**config.mk**
```make
export PLATFORM = ihp-sg13g2
export DESIGN_NAME = muldiv_unit
export DESIGN_NICKNAME = d
export VERILOG_FILES = /design/src/rtl/muldiv_unit.sv
export SDC_FILE = /design/constraint.sdc
export NUM_CORES = 2
export LEC_CHECK = 0
export ABC_AREA = 1
export BUFFER_PORTS_ARGS = -buffer_cell sg13g2_buf_2
export CAP_MARGIN = 10
export CORE_UTILIZATION = 40
export CTS_CLUSTER_SIZE = 4
export DETAILED_ROUTE_END_ITERATION = 12
export HOLD_SLACK_MARGIN = 0.06
export SYNTH_ARGS = -nofsm -noshare
export SYNTH_HDL_FRONTEND = slang
export SYNTH_SLANG_ARGS = --single-unit
```
**constraint.sdc**
```tcl
create_clock -name clk -period 7.6 [get_ports clk]
set_input_delay 0.38 -clock clk [delete_from_list [all_inputs] [get_ports clk]]
set_output_delay 0.38 -clock clk [all_outputs]
set_load 0.05 [all_outputs]
```
**src/rtl/muldiv_unit.sv**
```systemverilog
// Multi-cycle MIPS32 multiply/divide unit; writer side of HI/LO.
// Multiplies finish after MUL_LATENCY cycles, divides after 33 (32-step restoring).
module muldiv_unit #(
  parameter int MUL_LATENCY = 2
) (
  input  logic        clk,
  input  logic        rst,
  input  logic        start,
  input  logic [2:0]  op,
  input  logic [31:0] opa,
  input  logic [31:0] opb,
  input  logic        cancel,
  input  logic [63:0] hilo_rdata,
  output logic        busy,
  output logic        stall,
  output logic        hilo_wen,
  output logic [63:0] hilo_wdata
);

  typedef enum logic [1:0] {IDLE, MUL, DIV, DONE} state_t;

  state_t      state, state_nxt;
  logic [2:0]  op_q;
  logic [31:0] a_q, b_q;
  logic [63:0] acc_q;
  logic [4:0]  cnt;
  logic [31:0] rem_q, quo_q, dvs_q;

  logic        accept, is_div;
  logic [2:0]  src_op;
  logic [31:0] src_a, src_b;
  logic [63:0] src_acc, ext_a, ext_b, prod, mul_res;
  logic        a_sgn, b_sgn;
  logic [31:0] dvd_mag, dvs_mag;
  logic [32:0] shifted;
  logic        ge;
  logic [31:0] rem_nxt, quo_nxt, q_fin, r_fin;
  logic [63:0] div_res;

  assign accept = (state == IDLE || state == DONE) && start && !cancel;
  assign is_div = (op[2:1] == 2'b01);

  always_comb begin
    state_nxt = state;
    if (cancel)
      state_nxt = IDLE;
    else if (accept)
      state_nxt = is_div ? DIV : ((MUL_LATENCY == 1) ? DONE : MUL);
    else begin
      case (state)
        MUL:     if (cnt == 5'd0) state_nxt = DONE;
        DIV:     if (cnt == 5'd0) state_nxt = DONE;
        DONE:    state_nxt = IDLE;
        default: state_nxt = IDLE;
      endcase
    end
  end

  assign stall    = (state == MUL) || (state == DIV) || accept;
  assign hilo_wen = (state == DONE) && !cancel;

  // Live inputs feed the multiplier in the accept cycle so MUL_LATENCY=1 works.
  assign src_op  = accept ? op : op_q;
  assign src_a   = accept ? opa : a_q;
  assign src_b   = accept ? opb : b_q;
  assign src_acc = accept ? hilo_rdata : acc_q;
  assign ext_a   = {{32{!src_op[0] & src_a[31]}}, src_a};
  assign ext_b   = {{32{!src_op[0] & src_b[31]}}, src_b};
  assign prod    = ext_a * ext_b;

  always_comb begin
    mul_res = prod;
    if (src_op[2] && !src_op[1])     mul_res = src_acc + prod;
    else if (src_op[2] && src_op[1]) mul_res = src_acc - prod;
  end

  assign a_sgn   = !op[0] && opa[31];
  assign b_sgn   = !op[0] && opb[31];
  assign dvd_mag = a_sgn ? -opa : opa;
  assign dvs_mag = b_sgn ? -opb : opb;

  // One restoring step; a zero divisor just shifts the dividend into rem.
  assign shifted = {rem_q, quo_q[31]};
  assign ge      = shifted >= {1'b0, dvs_q};
  assign rem_nxt = ge ? (shifted[31:0] - dvs_q) : shifted[31:0];
  assign quo_nxt = {quo_q[30:0], ge};

  assign q_fin = (!op_q[0] && (a_q[31] ^ b_q[31])) ? -quo_nxt : quo_nxt;
  assign r_fin = (!op_q[0] && a_q[31]) ? -rem_nxt : rem_nxt;
  assign div_res = (b_q == 32'd0) ? {a_q, 32'hFFFF_FFFF} : {r_fin, q_fin};

  always_ff @(posedge clk) begin
    if (rst) begin
      state      <= IDLE;
      busy       <= 1'b0;
      hilo_wdata <= 64'd0;
      op_q       <= 3'd0;
      a_q        <= 32'd0;
      b_q        <= 32'd0;
      acc_q      <= 64'd0;
      cnt        <= 5'd0;
      rem_q      <= 32'd0;
      quo_q      <= 32'd0;
      dvs_q      <= 32'd0;
    end else begin
      state <= state_nxt;
      busy  <= (state_nxt != IDLE);
      if (accept) begin
        op_q  <= op;
        a_q   <= opa;
        b_q   <= opb;
        acc_q <= hilo_rdata;
        cnt   <= is_div ? 5'd31 : ((MUL_LATENCY > 1) ? 5'(MUL_LATENCY - 2) : 5'd0);
        rem_q <= 32'd0;
        quo_q <= dvd_mag;
        dvs_q <= dvs_mag;
      end else if (state == MUL || state == DIV) begin
        cnt <= cnt - 5'd1;
        if (state == DIV) begin
          rem_q <= rem_nxt;
          quo_q <= quo_nxt;
        end
      end
      if (state_nxt == DONE)
        hilo_wdata <= (state == DIV) ? div_res : mul_res;
    end
  end

endmodule

```
**ihp-sg13g2_excerpts/config.mk**
```make
# Excerpt of ihp-sg13g2/config.mk
# A value set with ?= is a default, which the design's own settings replace.
export DONT_USE_CELLS += \
sg13g2_lgcp_1 \
sg13g2_sighold \
sg13g2_slgcp_1 \
sg13g2_dfrbp_2
export IO_PLACER_V ?= Metal2
export IO_PLACER_H ?= Metal3
export MIN_ROUTING_LAYER    ?= Metal2
export MAX_ROUTING_LAYER    ?= Metal5
```
**ihp-sg13g2_excerpts/tech.lef**
```lef
# Excerpt of ihp-sg13g2/lef/sg13g2_tech.lef
LAYER Metal2
  TYPE ROUTING ;
  DIRECTION VERTICAL ;
  PITCH 0.48 ;
  WIDTH 0.20 ;
END Metal2
LAYER Metal3
  TYPE ROUTING ;
  DIRECTION HORIZONTAL ;
  PITCH 0.42 ;
  WIDTH 0.20 ;
END Metal3
LAYER Metal4
  TYPE ROUTING ;
  DIRECTION VERTICAL ;
  PITCH 0.48 ;
  WIDTH 0.20 ;
END Metal4
LAYER Metal5
  TYPE ROUTING ;
  DIRECTION HORIZONTAL ;
  PITCH 0.42 ;
  WIDTH 0.20 ;
END Metal5
# Excerpt of ihp-sg13g2/lef/sg13g2_stdcell.lef
SITE CoreSite
  CLASS CORE ;
  SIZE 0.48 BY 3.78 ;
END CoreSite
```
**ihp-sg13g2_excerpts/setRC.tcl**
```tcl
# Excerpt of ihp-sg13g2/setRC.tcl
# Resistance in kohm and capacitance in pF, per um of wire. Final timing uses extracted values instead.
set_layer_rc -layer Metal2 -resistance 2.53519E-03 -capacitance 1.69121E-04
set_layer_rc -layer Metal3 -resistance 1.54329E-03 -capacitance 1.82832E-04
set_layer_rc -layer Metal4 -resistance 6.31424E-04 -capacitance 1.66454E-04
set_layer_rc -layer Metal5 -resistance 6.84051E-04 -capacitance 8.57431E-05
set_wire_rc -signal -resistance 2.07259E-03 -capacitance 1.73072E-04
set_wire_rc -clock -resistance 2.48603E-03 -capacitance 1.44812E-04
```
**ihp-sg13g2_excerpts/cells.lib**
```liberty
/* Excerpt of the cell library that the flow read, with its values unchanged. Cells: for some kinds
   of gate, the type with the most total area after synthesis. It also covers part of the worst
   setup path after synthesis. Delay tables are given for some arcs of that path. The other tables
   are samples, cut to their first index points. Everything else is left out. */
/* ihp-sg13g2/lib/sg13g2_stdcell_typ_1p20V_25C.lib */
library (sg13g2_stdcell_typ_1p20V_25C) {
  delay_model : table_lookup;
  capacitive_load_unit (1,pf);
  leakage_power_unit : "1pW";
  time_unit : "1ns";
  voltage_unit : "1V";
  nom_temperature : 25;
  nom_voltage : 1.2;
  operating_conditions (sg13g2_stdcell_typ_1p20V_25C) {
    process : 1;
    temperature : 25;
    voltage : 1.2;
  }
  power_lut_template (POWER_7x7ds1) {
    variable_1 : input_transition_time;
    variable_2 : total_output_net_capacitance;
  }
  lu_table_template (TIMING_DELAY_7x7ds1) {
    variable_1 : input_net_transition;
    variable_2 : total_output_net_capacitance;
  }
  cell (sg13g2_buf_16) {
    area : 45.36;
    pin (X) {
      direction : "output";
      function : "A";
      timing () {
        related_pin : "A";
        timing_sense : positive_unate;
        timing_type : combinational;
        cell_fall (TIMING_DELAY_7x7ds1) {
          index_1 ("0.0186, 0.0966, 0.174, 0.3294, 0.6408, 1.263, 2.5074");
          index_2 ("0.001, 0.3744, 0.624, 1.0368, 1.728, 2.88, 4.8");
          values ( \
            "0.0631229, 0.12956, 0.165312, 0.223308, 0.320019, 0.480939, 0.749005", \
            "0.100157, 0.167888, 0.203552, 0.261638, 0.358405, 0.519348, 0.78702", \
            "0.124746, 0.194519, 0.230303, 0.288416, 0.385101, 0.546034, 0.813954", \
            "0.160312, 0.234926, 0.270804, 0.328902, 0.425571, 0.586231, 0.854067", \
            "0.208986, 0.292811, 0.329244, 0.386726, 0.482565, 0.643289, 0.910704", \
            "0.26891, 0.367907, 0.406347, 0.464199, 0.560185, 0.719694, 0.985989", \
            "0.346639, 0.465055, 0.50836, 0.569306, 0.66554, 0.826143, 1.0922" \
          );
        }
      }
    }
    pin (A) {
      direction : "input";
      capacitance : 0.0170499;
    }
  }
  cell (sg13g2_dfrbpq_1) {
    area : 48.9888;
    cell_leakage_power : 510.516;
    pin (Q) {
      direction : "output";
      function : "IQ";
    }
    pin (CLK) {
      direction : "input";
      capacitance : 0.00276968;
    }
    pin (D) {
      direction : "input";
      capacitance : 0.00141962;
    }
    pin (RESET_B) {
      direction : "input";
      capacitance : 0.00508666;
    }
    ff (IQ,IQN) {
      clear : "RESET_B'";
      clocked_on : "CLK";
      next_state : "D";
    }
  }
  cell (sg13g2_nand2_1) {
    area : 7.2576;
    cell_leakage_power : 81.2456;
    pin (Y) {
      direction : "output";
      function : "!(A*B)";
    }
    pin (A) {
      direction : "input";
      capacitance : 0.00288593;
    }
    pin (B) {
      direction : "input";
      capacitance : 0.00297812;
    }
  }
  cell (sg13g2_nand2_2) {
    area : 10.8864;
    pin (Y) {
      direction : "output";
      function : "!(A*B)";
      timing () {
        related_pin : "A";
        timing_sense : negative_unate;
        timing_type : combinational;
        cell_fall (TIMING_DELAY_7x7ds1) {
          index_1 ("0.0186, 0.0966, 0.174, 0.3294, 0.6408, 1.263, 2.5074");
          index_2 ("0.001, 0.0468, 0.078, 0.1296, 0.216, 0.36, 0.6");
          values ( \
            "0.027759, 0.128487, 0.194985, 0.3049, 0.488909, 0.795165, 1.30555", \
            "0.0486642, 0.169885, 0.237191, 0.347275, 0.531201, 0.837848, 1.34838", \
            "0.0604594, 0.205843, 0.277278, 0.388975, 0.572965, 0.879277, 1.39052", \
            "0.0763355, 0.262417, 0.345925, 0.467489, 0.655471, 0.962134, 1.4726", \
            "0.099341, 0.346731, 0.452737, 0.598365, 0.809961, 1.12933, 1.64114", \
            "0.131764, 0.467953, 0.607116, 0.796369, 1.05556, 1.42464, 1.97195", \
            "0.178595, 0.631576, 0.82412, 1.07624, 1.41814, 1.88283, 2.53313" \
          );
        }
      }
    }
    pin (A) {
      direction : "input";
      capacitance : 0.00559162;
    }
    pin (B) {
      direction : "input";
      capacitance : 0.00571313;
    }
  }
  cell (sg13g2_nor2_1) {
    area : 7.2576;
    cell_leakage_power : 82.9235;
    pin (Y) {
      direction : "output";
      function : "!(A+B)";
    }
    pin (A) {
      direction : "input";
      capacitance : 0.00304068;
    }
    pin (B) {
      direction : "input";
      capacitance : 0.00291906;
    }
  }
  cell (sg13g2_nor2b_1) {
    area : 9.072;
    pin (Y) {
      direction : "output";
      function : "!(A+!B_N)";
      timing () {
        related_pin : "B_N";
        timing_sense : positive_unate;
        timing_type : combinational;
        cell_rise (TIMING_DELAY_7x7ds1) {
          index_1 ("0.0186, 0.0966, 0.174, 0.3294, 0.6408, 1.263, 2.5074");
          index_2 ("0.001, 0.0234, 0.039, 0.0648, 0.108, 0.18, 0.3");
          values ( \
            "0.0718906, 0.203199, 0.292994, 0.441362, 0.689935, 1.10338, 1.79305", \
            "0.105429, 0.236985, 0.327056, 0.475574, 0.724119, 1.13847, 1.82787", \
            "0.126989, 0.258726, 0.348764, 0.49739, 0.746092, 1.15988, 1.85035", \
            "0.15766, 0.290193, 0.380441, 0.529099, 0.777586, 1.19165, 1.88131", \
            "0.199678, 0.335331, 0.425212, 0.574097, 0.822785, 1.23694, 1.92687", \
            "0.257633, 0.399417, 0.489182, 0.638048, 0.887326, 1.3009, 1.99071", \
            "0.33249, 0.488753, 0.578974, 0.728364, 0.977157, 1.39116, 2.08124" \
          );
        }
      }
    }
    pin (A) {
      direction : "input";
      capacitance : 0.00292348;
    }
    pin (B_N) {
      direction : "input";
      capacitance : 0.00226593;
    }
  }
  cell (sg13g2_xor2_1) {
    area : 14.5152;
    cell_leakage_power : 184.817;
    pin (X) {
      direction : "output";
      function : "(A^B)";
      internal_power () {
        related_pin : "B";
        rise_power (POWER_7x7ds1) {
          index_1 ("0.0186, 0.0966, 0.174");
          index_2 ("0.001, 0.0234");
          values ( \
            "0.00742155, 0.00698425", \
            "0.00669373, 0.00663575", \
            "0.00653117, 0.00655329" \
          );
        }
      }
    }
    pin (A) {
      direction : "input";
      capacitance : 0.00574527;
    }
    pin (B) {
      direction : "input";
      capacitance : 0.00513561;
    }
  }
}
```
* The excerpt's cells in the synthesized netlist *
instances and area
  library cell      number  total area (µm²)
  xor2_1            1418    20582.6
  dfrbpq_1          299     14647.7
  nand2_1           1533    11125.9
  nor2_1            1361    9877.6
  nand2_2           464     5051.3
  buf_16            67      3039.1
  nor2b_1           290     2630.9
  other types (33)  5817    58776.2
  all cells         11249   125731.2

* Cell delays on the worst setup path before layout *
OpenSTA, ideal clock, no wires.

start of the path
  path type = input-to-reg
  input arrival = 0.3800 ns

arcs
  library cell       timing arc  edges         slew at the input (ns)  output load (pF)  arc delay (ns)
  nor2b_1            B_N -> Y    rise -> rise  0.0000                  0.0087            0.1091
  buf_8              A -> X      rise -> rise  0.0896                  0.0357            0.1041
  nand2_2            B -> Y      rise -> fall  0.0341                  0.0196            0.0798
  buf_16             A -> X      fall -> fall  0.0712                  0.0696            0.1004
  buf_16             A -> X      fall -> fall  0.0305                  0.0646            0.0801
  buf_16             A -> X      fall -> fall  0.0283                  0.0573            0.0778
  buf_16             A -> X      fall -> fall  0.0269                  0.0603            0.0776
  buf_16             A -> X      fall -> fall  0.0274                  0.0485            0.0758
  buf_8              A -> X      fall -> fall  0.0253                  0.0516            0.0841
  buf_16             A -> X      fall -> fall  0.0349                  0.0519            0.0799
  buf_16             A -> X      fall -> fall  0.0261                  0.0492            0.0753
  buf_16             A -> X      fall -> fall  0.0254                  0.0408            0.0734
  [... 58 more ...]  --          --            --                      --                --
  nand2_2            A -> Y      fall -> rise  0.0471                  0.0094            0.0410
  nand3_1            A -> Y      rise -> fall  0.0391                  0.0055            0.0786
  nand2_2            A -> Y      fall -> rise  0.0852                  0.0080            0.0496
  nand3_1            A -> Y      rise -> fall  0.0393                  0.0083            0.0962
  nand2_2            A -> Y      fall -> rise  0.0963                  0.0092            0.0551
  nand2_2            A -> Y      rise -> fall  0.0436                  0.0057            0.0455
  nand3_1            A -> Y      fall -> rise  0.0359                  0.0031            0.0373
  nand3_1            B -> Y      rise -> fall  0.0382                  0.0059            0.0897
  a21oi_2            A1 -> Y     fall -> rise  0.0742                  0.0060            0.0755
  nand2_2            B -> Y      rise -> fall  0.0538                  0.0055            0.0547
  nand2_2            A -> Y      fall -> rise  0.0340                  0.0058            0.0315
  a21oi_2            A1 -> Y     rise -> fall  0.0323                  0.0014            0.0419

at the end point
  arrival = 7.0679 ns
  required time = 7.4787 ns
  slack = 0.4108 ns

==> out/metrics.csv <==
stage,metric,value,unit
status,status,finished with violations,
status,failing checks,"fanout limit, setup timing",
job,Max Cap Viol,0,
pwr,peak supply drop,20720,µV
floorplan,die width,595.7,µm
global_route,first-pass GRT wire length,502.4,mm
cts,TritonCTS clock tree,built,
placement,Area after DPL,147000,µm²
route,iteration-0 DRC count of the detailed router,4651,
sta,Worst Tran Pin Value,0.6145,ns
sta,Tmin final,7.864,ns
sta,skew final,0.02357,ns
cts,clk slew on worst S/H paths,0.02,ns
worst_setup_path,critical path's top delay family,buffers and inverters,
route,Via Count,79590,
global_route,largest net degree at the start of global routing,17,
floorplan,well tap count,0,
final_layout,area delta synth->final,22.94,%
hold_path,HP Class,input pin to register,
global_route,Metal2 usage,28.08,%
floorplan,core footprint,311300,µm²
sta,Final WS setup,-0.2635,ns
worst_setup_path,CP Capture Type,register,
cts,CTS Buffer Depth,3,
worst_setup_path,critical path type,register to register,
floorplan,Starting Density,40.39,%
route,TritonRoute pass-1 iters,5,
floorplan,IO Pins,202,
synth,Main synth FF type,dfrbpq_1,
synth,"Avg Cell Area, Syn",11.18,µm²
sta,final hold vios,0,
cts,Worst-Skew Late Latency,0.35,ns
worst_setup_path,crit path launch type,register,
route,total wire length,339.8,mm
route,# DRC,0,
worst_setup_path,"Data arrival, critical path",8.07,ns
floorplan,Std-Cell Rows,147,
sta,Slew HR,75.49,%
synth,post-synthesis sequential area ratio,11.65,%
floorplan,die area,354800,µm²
synth,synthesis-stage register bit count,299,
route,routed wl Metal3,150.1,mm
route,Metal4 wire length,21.71,mm
synth,Cell variety after synth,40,
global_route,Metal4 Usage GRT,0.7141,%
global_route,initial antenna violation count,5,
sta,Setup-failing EPs final,6,
pwr,overall power,0.02224,W
worst_setup_path,Worst path most repeated cell,buf_1,
global_route,Metal3 Resource Use GR,19.53,%
cts,Num CTS Buffers,92,
global_route,GR peak layer,Metal2,
synth,Ys Warns,1,
final_layout,FF+latch area,14650,µm²
cts,clock root buffer,buf_16,
synth,"Cell Area, Synth",125700,µm²
sta,Achievable Freq,127.2,MHz
worst_setup_path,"Slowest-stage cell, CP",o21ai_1,
placement,Final Wtd Congestion,0.5250,
sta,max-fanout violation count,1,
cts,H-tree levels,4,
final_layout,# fillers,19720,
route,Routed Metal2 length,167.7,mm
global_route,GRT Residual Overflow,0,
worst_setup_path,Slowest Stage Delay on Critical Path,0.20,ns
final_layout,"Design Area, Final",154600,µm²
sta,Tcrit/Tclk final,103.5,%
pwr,LEAKAGE,10460,nW
placement,Detailed Place HPWL,295.3,mm
worst_setup_path,worst path required time,7.81,ns
route,DR vias/cell,5.374,
cts,CTS Sinks,299,
synth,cell count after synthesis,11250,
global_route,Total Routing Usage GR,11.90,%
route,Detail Route Antenna Nets,0,
worst_setup_path,Bufs and invs on worst path,34,
final_layout,Layout Nets,14940,
global_route,vias in the first global route,74130,
floorplan,Die Height,595.7,µm
final_layout,Multi-input gate area,96790,µm²
final_layout,fraction of layout cells with a size suffix above 1,11.06,%
sta,Max Slew Vio Count,0,
sta,RSZ-0062 raised after global routing,true,
route,DR WL/cell,22.95,µm
pwr,PD cells,143.9,nW/µm²
worst_setup_path,worst-path fanout max,8,
placement,port bufs,201,
-- what timing repair did --
action,CTS,global route
hold endpoints to repair,0,0
setup buffers,71,203
setup endpoints to repair,14,31
pin swaps,52,334
hold buffers,0,0
resized for setup,14,261
-- final timing paths --
kind	startpoint	to	slack, ns	cells past startpoint
worst min-delay path	hilo_rdata[9]	acc_q[9]	0.28	3
worst min register to register	hilo_wdata[54]	hilo_wdata[54]	0.30	2
worst max register to register	state[0]	hilo_wdata[36]	-0.26	81
worst max-delay path	state[0]	hilo_wdata[36]	-0.26	81
-- cell usage in the layout, fill, tap and decap left out, types with 105 or more instances in the layout --
cell type     n
buf_2       414
xnor2_1     861
o21ai_1     544
a21o_1      389
xor2_1     1418
dfrbpq_1    298
nor2b_1     282
nand3_1     477
and2_1      341
nand2_1    1455
nor2_2      105
buf_8       136
buf_1      3262
nand2b_1    349
inv_1       689
nand2_2     542
nor2_1     1325
a21oi_1     993
tiehi       299
-- synth_stat cells (3+ instances only) --
cell type | count | area [µm²]
nand2b_1 | 350 | 3175
a21o_1 | 389 | 4941
nand4_1 | 24 | 261.3
buf_2 | 63 | 571.5
buf_1 | 394 | 2859
nand3_1 | 477 | 4327
nand2_2 | 464 | 5051
buf_16 | 67 | 3039
inv_4 | 24 | 261.3
o21ai_1 | 544 | 4935
dfrbpq_1 | 299 | 14650
nand2_1 | 1533 | 11130
nor2_2 | 69 | 751.2
a21oi_1 | 1032 | 9362
inv_2 | 75 | 544.3
nor2b_1 | 290 | 2631
nor2b_2 | 16 | 203.2
nor3_1 | 26 | 235.9
buf_4 | 96 | 1393
a221oi_1 | 26 | 377.4
and3_1 | 3 | 38.10
nand3b_1 | 45 | 571.5
buf_8 | 99 | 2335
or2_1 | 16 | 145.2
inv_1 | 690 | 3756
xnor2_1 | 861 | 12500
nor4_1 | 13 | 141.5
a22oi_1 | 35 | 379.7
nand2b_2 | 40 | 580.6
xor2_1 | 1418 | 20580
inv_8 | 8 | 145.2
and2_1 | 342 | 3103
a21oi_2 | 50 | 725.8
nor2_1 | 1361 | 9878
-- power breakdown --
part | switching, W | internal [W]
combinational | 0.00952 | 0.00785
clock | 0.000726 | 0.00185
sequential | 0.0000441 | 0.00224
total | 0.0103 | 0.0119
-- cell families (layout without fill, tap and decap cells) --
| family | count (synthesis) | count (layout) | share of synthesized area, % |
|---|---|---|---|
| mux | 2 | 2 | 0.02886 |
| simple gates | 5071 | 5071 | 33.60 |
| other cells | 1 | 300 | 0.005772 |
| buf+inv | 1519 | 4780 | 11.91 |
| flops | 299 | 299 | 11.65 |
| compound gates | 2078 | 2078 | 16.50 |
| xor+xnor | 2279 | 2279 | 26.31 |
-- flip-flops by register name, summed over array words and instances (netlist names), 2 cells and up --
name,cells
a_q,32
acc_q,64
b_q,32
cnt,5
dvs_q,32
hilo_wdata,64
op_q,3
quo_q,32
rem_q,32
state,2
-- metrics by stage --
step                setup slack [ns]  TNS [ns]  std cells  util, %  hold WS, ns
floorplan                     0.4108         0      11550        -       0.2930
global placement             -0.4208    -3.952      14440    47.22       0.2922
global route                 -0.8954    -8.917      14810    49.66       0.1324
detailed placement           -0.5476    -5.442      14440    47.22       0.2955
finish                       -0.2635   -0.6779      14810    49.66       0.2773
CTS                         -0.01150  -0.01150      14610    48.83       0.1784
-- layer usage --
layer | vias to the layer above | share of wire [%]
Metal3 | 2380 | 44
Metal5 | - | 0.099
Metal2 | 34770 | 49
Metal4 | 40 | 6.4
Metal1 | 42400 | -
-- worst min-delay path: stages --
cell and delay (ns):
buf_2 0.06, o21ai_1 0.11, nor2_1 0.04
-- area by class of cell --
| cell class | count | area share [%] |
|---|---|---|
| clock buffers | 97 | 2.846 |
| repair buffers | 3884 | 20.58 |
| clock inverters | 1 | 0.003521 |
| tie cells | 299 | 1.404 |
| diodes | 1 | 0.003521 |
| inverters | 798 | 3.076 |
| multi-input cells | 9430 | 62.61 |
| flip-flops and latches | 299 | 9.477 |
Power figures use the tool's default switching activity.
